<file path="config.mk">
export PLATFORM = asap7
export DESIGN_NAME = bus_mcast_arbiter
export DESIGN_NICKNAME = d
export VERILOG_FILES = /design/src/rtl/bus_mcast_arbiter.sv
export SDC_FILE = /design/constraint.sdc
export NUM_CORES = 1
export LEC_CHECK = 0
export BUFFER_PORTS_ARGS = -buffer_cell BUFx2_ASAP7_75t_R
export CAP_MARGIN = 20
export CORE_MARGIN = 1.2
export CORE_UTILIZATION = 47
export CORNER = WC
export DETAILED_ROUTE_END_ITERATION = 8
export GPL_ROUTABILITY_DRIVEN = 0
export HOLD_SLACK_MARGIN = 12.0
export PLACE_DENSITY = 0.83
export SYNTH_ARGS = -nofsm -noshare
export SYNTH_HDL_FRONTEND = slang
export SYNTH_SLANG_ARGS = --single-unit
</file>
<file path="constraint.sdc">
# times in ps, capacitances in fF
create_clock -name clk -period 718 [get_ports clk]
set_input_delay 35.9 -clock clk [delete_from_list [all_inputs] [get_ports clk]]
set_output_delay 35.9 -clock clk [all_outputs]
set_load 1 [all_outputs]
</file>
<file path="src/rtl/bus_mcast_arbiter.sv">
// Round-robin packet arbiter between source and sink FIFOs with
// ID-based unicast/broadcast routing, per-sink backpressure and drop counting.
module bus_mcast_arbiter #(
   parameter int                pckg_sz   = 32,
   parameter int                drvrs     = 4,
   parameter int                id_w      = 8,
   parameter logic [id_w-1:0]   broadcast = 8'hFF
) (
   input  logic                       clk,
   input  logic                       reset,
   input  logic [drvrs-1:0]           pndng,
   input  logic [drvrs*pckg_sz-1:0]   D_pop,
   output logic [drvrs-1:0]           pop,
   output logic [drvrs-1:0]           push,
   output logic [drvrs*pckg_sz-1:0]   D_push,
   input  logic [drvrs-1:0]           full,
   output logic [15:0]                drop_cnt,
   output logic                       busy
);

   localparam int GW = (drvrs > 1) ? $clog2(drvrs) : 1;
   localparam logic [drvrs-1:0] ONE = {{(drvrs-1){1'b0}}, 1'b1};

   typedef enum logic [1:0] {
      S_IDLE,
      S_POP,
      S_ROUTE,
      S_DELIVER
   } state_t;

   state_t               r_state;
   state_t               w_next;
   logic [GW-1:0]        r_g;
   logic [GW-1:0]        r_last_g;
   logic [GW-1:0]        w_grant;
   logic                 w_grant_vld;
   logic [pckg_sz-1:0]   r_pkt;
   logic [pckg_sz-1:0]   w_head;
   logic [drvrs-1:0]     r_mask;
   logic [drvrs-1:0]     w_g_oh;
   logic [drvrs-1:0]     w_uc_mask;
   logic [drvrs-1:0]     w_left;
   logic [id_w-1:0]      w_dst;
   logic                 w_is_bc;
   logic                 w_is_uc;
   logic [15:0]          r_drop;

   // Search upward from the port after the last grant, wrapping once.
   always_comb begin
      int idx;
      idx         = 0;
      w_grant     = '0;
      w_grant_vld = 1'b0;
      for (int i = 0; i < drvrs; i++) begin
         idx = int'(r_last_g) + 1 + i;
         if (idx >= drvrs)
            idx = idx - drvrs;
         if (!w_grant_vld && pndng[idx]) begin
            w_grant_vld = 1'b1;
            w_grant     = GW'(idx);
         end
      end
   end

   assign w_head    = D_pop[int'(r_g)*pckg_sz +: pckg_sz];
   assign w_dst     = r_pkt[pckg_sz-1 -: id_w];
   assign w_g_oh    = ONE << r_g;
   assign w_uc_mask = ONE << w_dst;
   assign w_is_bc   = (w_dst == broadcast);
   assign w_is_uc   = (32'(w_dst) < 32'(drvrs)) &&
                      (32'(w_dst) != 32'(r_g));
   assign w_left    = r_mask & full;

   always_ff @(posedge clk) begin
      if (!reset)
         r_state <= S_IDLE;
      else
         r_state <= w_next;
   end

   always_comb begin
      w_next = r_state;
      unique case (r_state)
         S_IDLE:
            if (|pndng)
               w_next = S_POP;
         S_POP:
            w_next = pndng[r_g] ? S_ROUTE : S_IDLE;
         S_ROUTE:
            w_next = (w_is_bc || w_is_uc) ? S_DELIVER : S_IDLE;
         S_DELIVER:
            if (w_left == '0)
               w_next = S_IDLE;
         default:
            w_next = S_IDLE;
      endcase
   end

   always_comb begin
      pop  = '0;
      push = '0;
      busy = (r_state != S_IDLE);
      unique case (r_state)
         S_POP:     pop  = pndng & w_g_oh;
         S_DELIVER: push = r_mask & ~full;
         default: ;
      endcase
   end

   // A sink that was full keeps its mask bit and is retried next cycle.
   always_ff @(posedge clk) begin
      if (!reset) begin
         r_last_g <= GW'(drvrs - 1);
         r_g      <= '0;
         r_pkt    <= '0;
         r_mask   <= '0;
         r_drop   <= '0;
      end else begin
         unique case (r_state)
            S_IDLE:
               if (w_grant_vld) begin
                  r_g      <= w_grant;
                  r_last_g <= w_grant;
               end
            S_POP:
               if (pndng[r_g])
                  r_pkt <= w_head;
            S_ROUTE:
               if (w_is_bc)
                  r_mask <= ~w_g_oh;
               else if (w_is_uc)
                  r_mask <= w_uc_mask;
               else if (r_drop != 16'hFFFF)
                  r_drop <= r_drop + 16'd1;
            S_DELIVER:
               r_mask <= w_left;
            default: ;
         endcase
      end
   end

   assign D_push   = {drvrs{r_pkt}};
   assign drop_cnt = r_drop;

endmodule

</file>
# == Word-level counts from Yosys, hierarchy flattened ==
# Cells that the tools add are included.
# totals
reg_bits,58
input_bits,138
out_inout_bits,153
word_cells,98
# op_classes
add_sub_neg,9
order_cmp,10
eq_ne,9
n_shift,3
n_mux,36
n_bitwise,7
n_reduce_logical,18
# op_table
operator,count
$lt A32 B4 Y1 const B,4
$mux W32,4
$shiftx A128 B8 Y32,1
$ge A32 B4 Y1 const B,3
$sub A32 B4 Y32 const B,3
$add A32 B2 Y32 const B,1
$add A32 B3 Y32 const B,1
$add A16 B1 Y16 const B,1
$mux W2,8
$mux W4,4
$ne A16 B16 Y1 const B,1
$mux W1,13
$and A4 B4 Y4,3
$bmux W1 S2,5
$eq A8 B8 Y1 const B,1
$lt A8 B3 Y1 const B,1
$ne A8 B2 Y1,1
$not A4 Y4,2
$pmux W2 S4,1
$pmux W4 S2,1
$reduce_and A2 Y1,4
$shl A1 B8 Y4 const A,1
$sub A4 B3 Y5 const B,1
$add A3 B2 Y4 const B,1
other kinds (17),26

# == Depth between registers and ports, before layout ==
# Gate-level depths: netlist (run 1).
# logic_depth
ltp_word,17
depth_mapped,9
depth_no_buf,5

# == Least setup slack after synthesis (run 1) ==
# No wires, ideal clock.
# synth_path
path_type,register -> register
startpoint,"register r_drop[10], in the netlist drop_cnt[10]"
endpoint,"register r_drop[11], in the netlist drop_cnt[11]"
setup_time_ps,26.8
t_arrival_ps,448.4
required_ps,691.2
path_slack_ps,242.7
stages_incl_launch_ff,8
n_path_buf,2
synth_period_minus_slack_ps,475.3
cell_sequence,DFFHQNx1 -> OR5x1 -> OR5x1 -> OA221x2 -> BUFx12f -> NAND2x2 -> OA211x2 -> BUFx6f
# synth_via
elab_chain_cells,2
word_cells_on_any_way,3
classes_between,1 x add/sub; 1 x eq/ne; 1 x reduce/logical
# synth_rtl
item,line_no,text
from (decl),46,logic [15:0] r_drop;
from (signal assigned),134,r_drop <= r_drop + 16'd1;
"parallel branches: the longest is 2 deep, another holds $add A16 B1 Y16",--,
# Several ways; the timed one is not identified.
# A chain may end at the register's enable or synchronous reset.

# == Worst setup path after layout (run 1) ==
# layout_path
startpoint,"register r_drop[10], in the netlist drop_cnt[10]"
endpoint,"register r_drop[1], in the netlist drop_cnt[1]"
# layout_via
elab_chain_cells,2
# layout_rtl
item,line_no,text
$ne A16 B16 Y1,133,else if (r_drop != 16'hFFFF)
$reduce_and A4 Y1 (no line),--,
# Every way passes these cells.

==> impl_metrics.json, run 1 <==
{
  "cp_max_fo": 22,
  "final_common_cell": "BUFx2",
  "relSlewSlack": 0.212,
  "grt_max_degree": 65,
  "synth_seq_cells": 58,
  "numCtsBuffers": 9,
  "async_flop_share": 0,
  "post-route-period-util": 0.718,
  "maxCapViolCount": 0,
  "nNetsFinal": 1003,
  "ys_seq_area_frac": 0.233,
  "clock_latency_ps": 91,
  "placed_area_um2": 83.8,
  "fmax_mhz": 1940,
  "antenna_left": 0,
  "n_fill_cell": 849,
  "rsz0062_at_grt": "no",
  "synth_area_um2": 72.7,
  "synth_nets": 868,
  "synth_warnings": 1,
  "cts_setup_buffers": 0,
  "power_leakage_nw": 1140,
  "rrSetupSlack_ps": 203,
  "path_cells": "OR5x1 -> OR5x1 -> OA221x2 -> NAND3x2 -> AND3x2",
  "peakVddDrop_mv": 1.01,
  "tightest_slew_ps": 252,
  "chipWidth_um": 14.8,
  "htree_levels": 3,
  "rows": 45,
  "slew_viol_final": 0,
  "hp-class": "primary input to flip-flop",
  "die_area_um2": 220,
  "status": "finished clean",
  "skew_ps": 6.77,
  "clock_path_buffers": 2,
  "holdBufCountCts": 1,
  "num_io_pins": 291,
  "totalWireLength_um": 1880,
  "wire_per_inst_um": 1.95,
  "drt-initial-drc-count": 167,
  "globalRouteTotalUtil": 0.0996,
  "cts_tree": "built",
  "num_antenna_cells": 0,
  "drc": 0,
  "slowest_delay_ps": 107,
  "cts.repair.resized": 0,
  "synthDistinctLibCells": 39,
  "first_global_vias": 6006,
  "critPathMostFrequentCell": "OR5x1",
  "synth_area_per_cell_um2": 0.0996,
  "critical_path_required_ps": 787,
  "dp_hpwl_um": 1500,
  "dp_cells": 943,
  "grt_first_pass_wirelength_um": 2890,
  "dr.pass1.iters": 2,
  "finalCriticalPeriod_ps": 515,
  "synthCells": 730,
  "worstHoldPathCells": 4,
  "fin_area_um2": 85.8,
  "core_area_um2": 150,
  "crit_path_end_kind": "flip-flop",
  "clk_pin_slew_worst_paths_ps": 30,
  "powerDensity_nw_per_um2": 3400,
  "grt_overflow": 0,
  "hold_viol": 0,
  "layout-area-overhead-vs-synth_pct": 18.0,
  "final_core_util": 0.571,
  "vias": 6172,
  "setup_violations": 0,
  "drive_gt1_frac": 0.571,
  "port_buffers": 290,
  "ctsRootBufferMaster": "BUFx4",
  "arrival_ps": 585,
  "final_cell_mix": "BUFx2 (298), INVx1 (128), AO21x1 (79), OA211x2 (73), DFFHQNx1 (56)",
  "stdcell_count": 960,
  "r2r_cells": 5,
  "finalSetupTns_ps": 0,
  "avgViaCountPerCell": 6.43,
  "worstSetupPathType": "flip-flop to flip-flop",
  "clkSinkCount": 58,
  "holdWs_ps": 14.8,
  "cp_slowest_cell": "OA221x2",
  "initial_core_util": 0.484,
  "synth-main-ff-cell": "DFFHQNx1",
  "start_kind": "flip-flop",
  "die_h_um": 14.8
}
-- critical path: cells and delay by family, from the launching register on --
| kind | cells | cell delay [ps] |
|---|---|---|
| simple gates | 4 | 279 |
| flops | 1 | 103 |
| compound gates | 1 | 107 |
-- sequential cells by signal, summed over array words and instances (netlist names) --
register,cells
drop_cnt,16
r_last_g,2
r_g,2
r_pkt,32
r_state,2
r_mask,4
-- logic make-up (layout without fill, tap and decap cells) --
family	after synthesis	in the layout	synth area share
compound gates	179	179	0.261
xor+xnor	3	3	0.00702
buf+inv	309	449	0.265
flops	58	58	0.233
simple gates	181	181	0.234
-- Yosys cell counts (7+ instances only) --
library cell	instances	share of area
BUFx2	162	0.16
INVx1	129	0.078
AO21x1	79	0.095
OA211x2	73	0.12
DFFHQNx1	58	0.23
NAND2x1	46	0.055
AND2x2	45	0.054
OR2x2	36	0.043
AND3x1	9	0.011
OR4x1	9	0.013
AND4x1	8	0.011
NOR2x1	8	0.0096
INVx2	7	0.0056
-- stage by stage --
stage,power [mW],worst slack (ps)
after detailed placement,0.230,206
after global routing,0.303,189
after CTS,0.293,205
final,0.292,203
after global placement,0.229,211
after floorplan,0.211,243
-- routing by layer --
metal	global-route usage	wire length, µm
M2	0.205	677
M3	0.170	767
M5	0.0730	201
M7	0	0
M6	0	0
M4	0.0474	229
-- worst paths after layout --
kind,start,to
worst min-delay path,full[0],r_mask[0]$_SDFFE_PN0P_
worst min register to register,drop_cnt[15]$_SDFFE_PN0P_,drop_cnt[15]$_SDFFE_PN0P_
worst max register to register,drop_cnt[10]$_SDFFE_PN0P_,drop_cnt[1]$_SDFFE_PN0P_
worst max-delay path,drop_cnt[10]$_SDFFE_PN0P_,drop_cnt[1]$_SDFFE_PN0P_
-- power by group --
group	total (mW)	internal, mW	switching, mW
logic	0.133	0.0713	0.0603
registers	0.0940	0.0882	0.00569
clock network	0.0653	0.0365	0.0287
total	0.292	0.196	0.0947
-- layout make-up --
class | instances | area, µm² | area share
inverters | 136 | 6.07 | 0.0707
clock buffers | 13 | 1.71 | 0.0199
well taps | 90 | 2.62 | 0.0306
multi-input cells | 363 | 36.5 | 0.426
clock inverters | 3 | 0.219 | 0.00255
repair buffers | 297 | 21.7 | 0.253
flip-flops and latches | 58 | 17.0 | 0.198
Power figures use the tool's default switching activity.
==> run 2, diff against run 1 <==
CORE_UTILIZATION = 44   (was 47)
PLACE_DENSITY = 0.82   (was 0.83)
clock period = 465 ps   (was 718 ps; I/O delays follow)
==> impl_metrics.json, run 2 (synthesized netlist as in run 1, its figures left out) <==
{
  "arrival_ps": 548,
  "grt_overflow": 0,
  "post-route-period-util": 1.00,
  "rows": 47,
  "globalRouteTotalUtil": 0.0959,
  "violations": "setup timing",
  "crit_end": "r_pkt[21]$_SDFFE_PN0P_",
  "setup_violations": 2,
  "dp_hpwl_um": 1540,
  "drt-initial-drc-count": 110,
  "rsz0062_at_grt": "yes",
  "m3_length_um": 767,
  "hp-class": "primary input to flip-flop",
  "stdcell_count": 989,
  "crit_start": "r_g[1]$_SDFFE_PN0P_",
  "chipWidth_um": 15.3,
  "port_buffers": 290,
  "antenna_left": 0,
  "power_leakage_nw": 1200,
  "timing.final.ws_setup_ps": -0.544,
  "worstReg2RegStart": "r_g[1]$_SDFFE_PN0P_",
  "numCtsBuffers": 9,
  "wl_m4_um": 235,
  "initial_core_util": 0.448,
  "hold_viol": 0,
  "die_area_um2": 233,
  "grt_max_degree": 52,
  "r2r_cells": 7,
  "skew_ps": 6.36,
  "largest_register_ffs": 32,
  "fmax_mhz": 2150,
  "place_ws_ps": 13.4,
  "cts_tree": "built",
  "r2r_end": "r_pkt[21]$_SDFFE_PN0P_",
  "rrSetupSlack_ps": -0.5,
  "die_h_um": 15.3,
  "core_area_um2": 162,
  "htree_levels": 3,
  "final_core_util": 0.545,
  "clock_path_buffers": 2,
  "finalCriticalPeriod_ps": 466,
  "worstSetupPathType": "flip-flop to flip-flop",
  "num_antenna_cells": 0,
  "num_io_pins": 291,
  "ctsRootBufferMaster": "BUFx4",
  "status": "finished with violations",
  "final_cell_mix": "BUFx2 (315), INVx1 (128), AO21x1 (79), OA211x2 (73), DFFHQNx1 (56)",
  "clk_pin_slew_worst_paths_ps": 33,
  "totalWireLength_um": 1880,
  "powerDensity_nw_per_um2": 5240,
  "cp_max_fo": 49,
  "critical_path_required_ps": 548,
  "nNetsFinal": 1028,
  "wire_per_inst_um": 1.90,
  "final_common_cell": "BUFx2",
  "finalSetupTns_ps": -0.815,
  "drive_gt1_frac": 0.583,
  "tightest_slew_ps": 152,
  "drt-m2-wl_um": 672,
  "crit_path_end_kind": "flip-flop",
  "holdWs_ps": 18.2,
  "avgViaCountPerCell": 6.29,
  "start_kind": "flip-flop",
  "largest-register": "r_pkt",
  "first_global_vias": 5911,
  "dp_cells": 967,
  "peakVddDrop_mv": 1.65,
  "clkSinkCount": 58,
  "vias": 6218,
  "slew_viol_final": 0,
  "layout-area-overhead-vs-synth_pct": 21.7,
  "drc": 0,
  "clock_latency_ps": 91,
  "grt_first_pass_wirelength_um": 2860,
  "maxCapViolCount": 0,
  "dr.pass1.iters": 4,
  "relSlewSlack": 0.525
}
run 2: area by class of cell:
type | instances | area (µm²)
inverter | 136 | 6.07
multi-input combinational | 363 | 36.5
timing repair buffer | 322 | 24.1
clock inverter | 2 | 0.146
sequential | 58 | 17.0
clock buffer | 14 | 1.95
tap | 94 | 2.74
fill | 874 | 73.9
run 2: worst min-delay path by stage:
stage / start / endpoint / slack [ps] / depth (start not counted)
final: full[2] / r_mask[2]$_SDFFE_PN0P_ / 18 / 4
after global routing: full[2] / r_mask[2]$_SDFFE_PN0P_ / 15 / 4
after CTS: full[2] / r_mask[2]$_SDFFE_PN0P_ / 16 / 4
after detailed placement: drop_cnt[15]$_SDFFE_PN0P_ / drop_cnt[15]$_SDFFE_PN0P_ / 85 / 1
after global placement: drop_cnt[15]$_SDFFE_PN0P_ / drop_cnt[15]$_SDFFE_PN0P_ / 85 / 1
after floorplan: full[2] / r_mask[2]$_SDFFE_PN0P_ / 60 / 2
run 2: per-layer routing:
layer / track usage / part of all wire
M6: 0 / 0
M3: 0.166 / 0.41
M5: 0.0678 / 0.11
M2: 0.194 / 0.36
M7: 0 / 0
M4: 0.0488 / 0.13
run 2: metrics by stage:
step           total power [mW]  instance area [µm²]
2_1_floorplan             0.325                 72.7
3_3_place_gp              0.358                 85.8
3_5_place_dp              0.359                 85.8
4_1_cts                   0.466                 88.5
5_1_grt                   0.481                 88.5
6_report                  0.464                 88.5
run 2: timing repair:
action | in CTS | in global routing
endpoints found under the setup margin | 2 | 9
endpoints found under the hold margin | 4 | 0
setup buffers | 2 | 0
gates resized for setup | 2 | 1
pin swaps | 0 | 0
hold buffers | 4 | 0
run 2: power by group:
group / leakage (nW) / internal, mW / total, mW / switching, mW
registers: 155 / 0.136 / 0.143 / 0.00646
logic: 1010 / 0.115 / 0.212 / 0.0967
clock network: 38.2 / 0.0641 / 0.109 / 0.0447
total: 1200 / 0.315 / 0.464 / 0.148
run 2: worst max-delay path, stage by stage, from the launching register on:
cell and delay [ps]:
DFFHQNx3 127, BUFx6f 43, BUFx5 65, AND2x2 56, AO21x1 34, OR2x2 34, AO21x1 31, OA211x2 52
==> run 3, diff against run 2 <==
--- a/config.mk
+++ b/config.mk
@@ -14,2 +14,3 @@
 export GPL_ROUTABILITY_DRIVEN = 0
+export GPL_TIMING_DRIVEN = 0
 export HOLD_SLACK_MARGIN = 12.0
==> constraint.sdc (replaced) <==
# times in ps, capacitances in fF
create_clock -name clk -period 465 [get_ports clk]
set_input_delay 69.75 -clock clk [delete_from_list [all_inputs] [get_ports clk]]
set_output_delay 69.75 -clock clk [all_outputs]
set_load 1 [all_outputs]
==> impl_metrics.json, run 3 (synthesized netlist as in run 1, its figures left out) <==
{
  "status": "finished clean",
  "n_fill_cell": 990,
  "clock_latency_ps": 92,
  "cp_slowest_cell": "OR4x2",
  "holdBufCountCts": 0,
  "fmax_mhz": 2170,
  "num_io_pins": 291,
  "largest_register_ffs": 32,
  "fin_area_um2": 100,
  "critPathMostFrequentCell": "BUFx6f",
  "grt_overflow": 0,
  "crit_end": "r_pkt[1]$_SDFFE_PN0P_",
  "htree_levels": 3,
  "maxCapViolCount": 0,
  "core_area_um2": 162,
  "chipWidth_um": 15.3,
  "die_area_um2": 233,
  "totalWireLength_um": 2160,
  "slowest_delay_ps": 87,
  "drt-initial-drc-count": 177,
  "dp_hpwl_um": 1780,
  "powerDensity_nw_per_um2": 4910,
  "dr.pass1.iters": 4,
  "grt_max_degree": 18,
  "seq_area_um2": 16.9,
  "port_buffers": 289,
  "clock_path_buffers": 2,
  "largest-register": "r_pkt",
  "die_h_um": 15.3,
  "initial_core_util": 0.448,
  "cp_max_fo": 5,
  "setup_violations": 0,
  "numCtsBuffers": 9,
  "r2r_end": "r_pkt[1]$_SDFFE_PN0P_",
  "arrival_ps": 549,
  "rows": 47,
  "final_common_cell": "BUFx2",
  "r2r_cells": 9,
  "crit_path_end_kind": "flip-flop",
  "ctsRootBufferMaster": "BUFx4",
  "nNetsFinal": 1179,
  "final_cell_mix": "BUFx2 (446), INVx1 (128), AO21x1 (79), OA211x2 (73), DFFHQNx1 (58)",
  "hp-class": "primary input to flip-flop",
  "wire_per_inst_um": 1.89,
  "peakVddDrop_mv": 1.55,
  "num_antenna_cells": 0,
  "skew_ps": 6.70,
  "clkSinkCount": 58,
  "avgViaCountPerCell": 6.15,
  "drive_gt1_frac": 0.642,
  "grt_first_pass_wirelength_um": 3220,
  "first_global_vias": 6573,
  "antenna_left": 0,
  "path_cells": "BUFx6f -> INVx3 -> OA211x2 -> OR4x2 -> BUFx6f -> BUFx6f -> AO21x1 -> OA211x2 -> BUFx3",
  "hold_viol": 0,
  "rsz0062_at_grt": "yes",
  "p_total_uw": 492,
  "timing.final.ws_setup_ps": 3.48,
  "tightest_slew_ps": 119,
  "clk_pin_slew_worst_paths_ps": 34,
  "finalCriticalPeriod_ps": 462,
  "post-route-period-util": 0.993,
  "final_core_util": 0.617,
  "placed_area_um2": 96.5,
  "vias": 7016,
  "worstReg2RegStart": "r_g[0]$_SDFFE_PN0P_",
  "layout-area-overhead-vs-synth_pct": 37.8,
  "slew_viol_final": 0,
  "globalRouteTotalUtil": 0.109,
  "worstHoldPathCells": 2,
  "crit_start": "r_g[0]$_SDFFE_PN0P_",
  "relSlewSlack": 0.628,
  "rrSetupSlack_ps": 3,
  "drc": 0,
  "critical_path_required_ps": 552,
  "power_leakage_nw": 1500,
  "cts_tree": "built",
  "place_ws_ps": -37.1,
  "multiInputGateArea_um2": 36.6,
  "start_kind": "flip-flop",
  "worstSetupPathType": "flip-flop to flip-flop"
}
## run 3: worst min path at each step
stage	startpoint	endpoint
5_1_grt	reset	drop_cnt[3]$_SDFFE_PN0P_
6_report	reset	drop_cnt[3]$_SDFFE_PN0P_
3_3_place_gp	drop_cnt[15]$_SDFFE_PN0P_	drop_cnt[15]$_SDFFE_PN0P_
2_1_floorplan	drop_cnt[15]$_SDFFE_PN0P_	drop_cnt[15]$_SDFFE_PN0P_
4_1_cts	reset	drop_cnt[3]$_SDFFE_PN0P_
3_5_place_dp	drop_cnt[15]$_SDFFE_PN0P_	drop_cnt[15]$_SDFFE_PN0P_
## run 3: what timing repair did
item                       CTS  global route
setup endpoints to repair   49            36
gates resized for setup     19            19
pin swaps                    4             6
setup buffers               13            19
gates cloned                 0             2
## run 3: area by class of cell
type | count | share of cell area
plain buffers | 150 | 0.122
clock inverters | 7 | 0.00655
flip-flops and latches | 58 | 0.169
multi-input cells | 363 | 0.365
clock buffers | 9 | 0.00917
well taps | 94 | 0.0274
repair buffers | 323 | 0.241
inverters | 136 | 0.0608
## run 3: per-layer routing
| layer | routed length, µm | up-vias | GRT usage | share of wire |
|---|---|---|---|---|
| M1 | - | 2850 | - | - |
| M2 | 747 | 3442 | 0.224 | 0.35 |
| M3 | 898 | 539 | 0.194 | 0.42 |
| M4 | 297 | 185 | 0.0513 | 0.14 |
| M5 | 213 | 0 | 0.0696 | 0.099 |
| M6 | 0 | 0 | 0 | 0 |
| M7 | 0 | - | 0 | 0 |
## run 3: critical path, delay by kind of cell, from the launching register on
family	cells	cell delay, ps
simple gates	1	87
buf+inv	5	144
compound gates	3	139
flops	1	86
## run 3: power breakdown
group	internal [mW]	switching, mW
clock	0.0342	0.0508
sequential	0.136	0.00608
combinational	0.152	0.111
total	0.322	0.168
## run 3: per-stage QoR
step,hold slack (ps),TNS [ps],cells
after global placement,84.6,-806,1113
after CTS,25.8,-72.1,1141
after detailed placement,84.9,-795,1113
after floorplan,80.4,-9.91,730
after global routing,23.0,-14.1,1140
final,28.8,0,1140
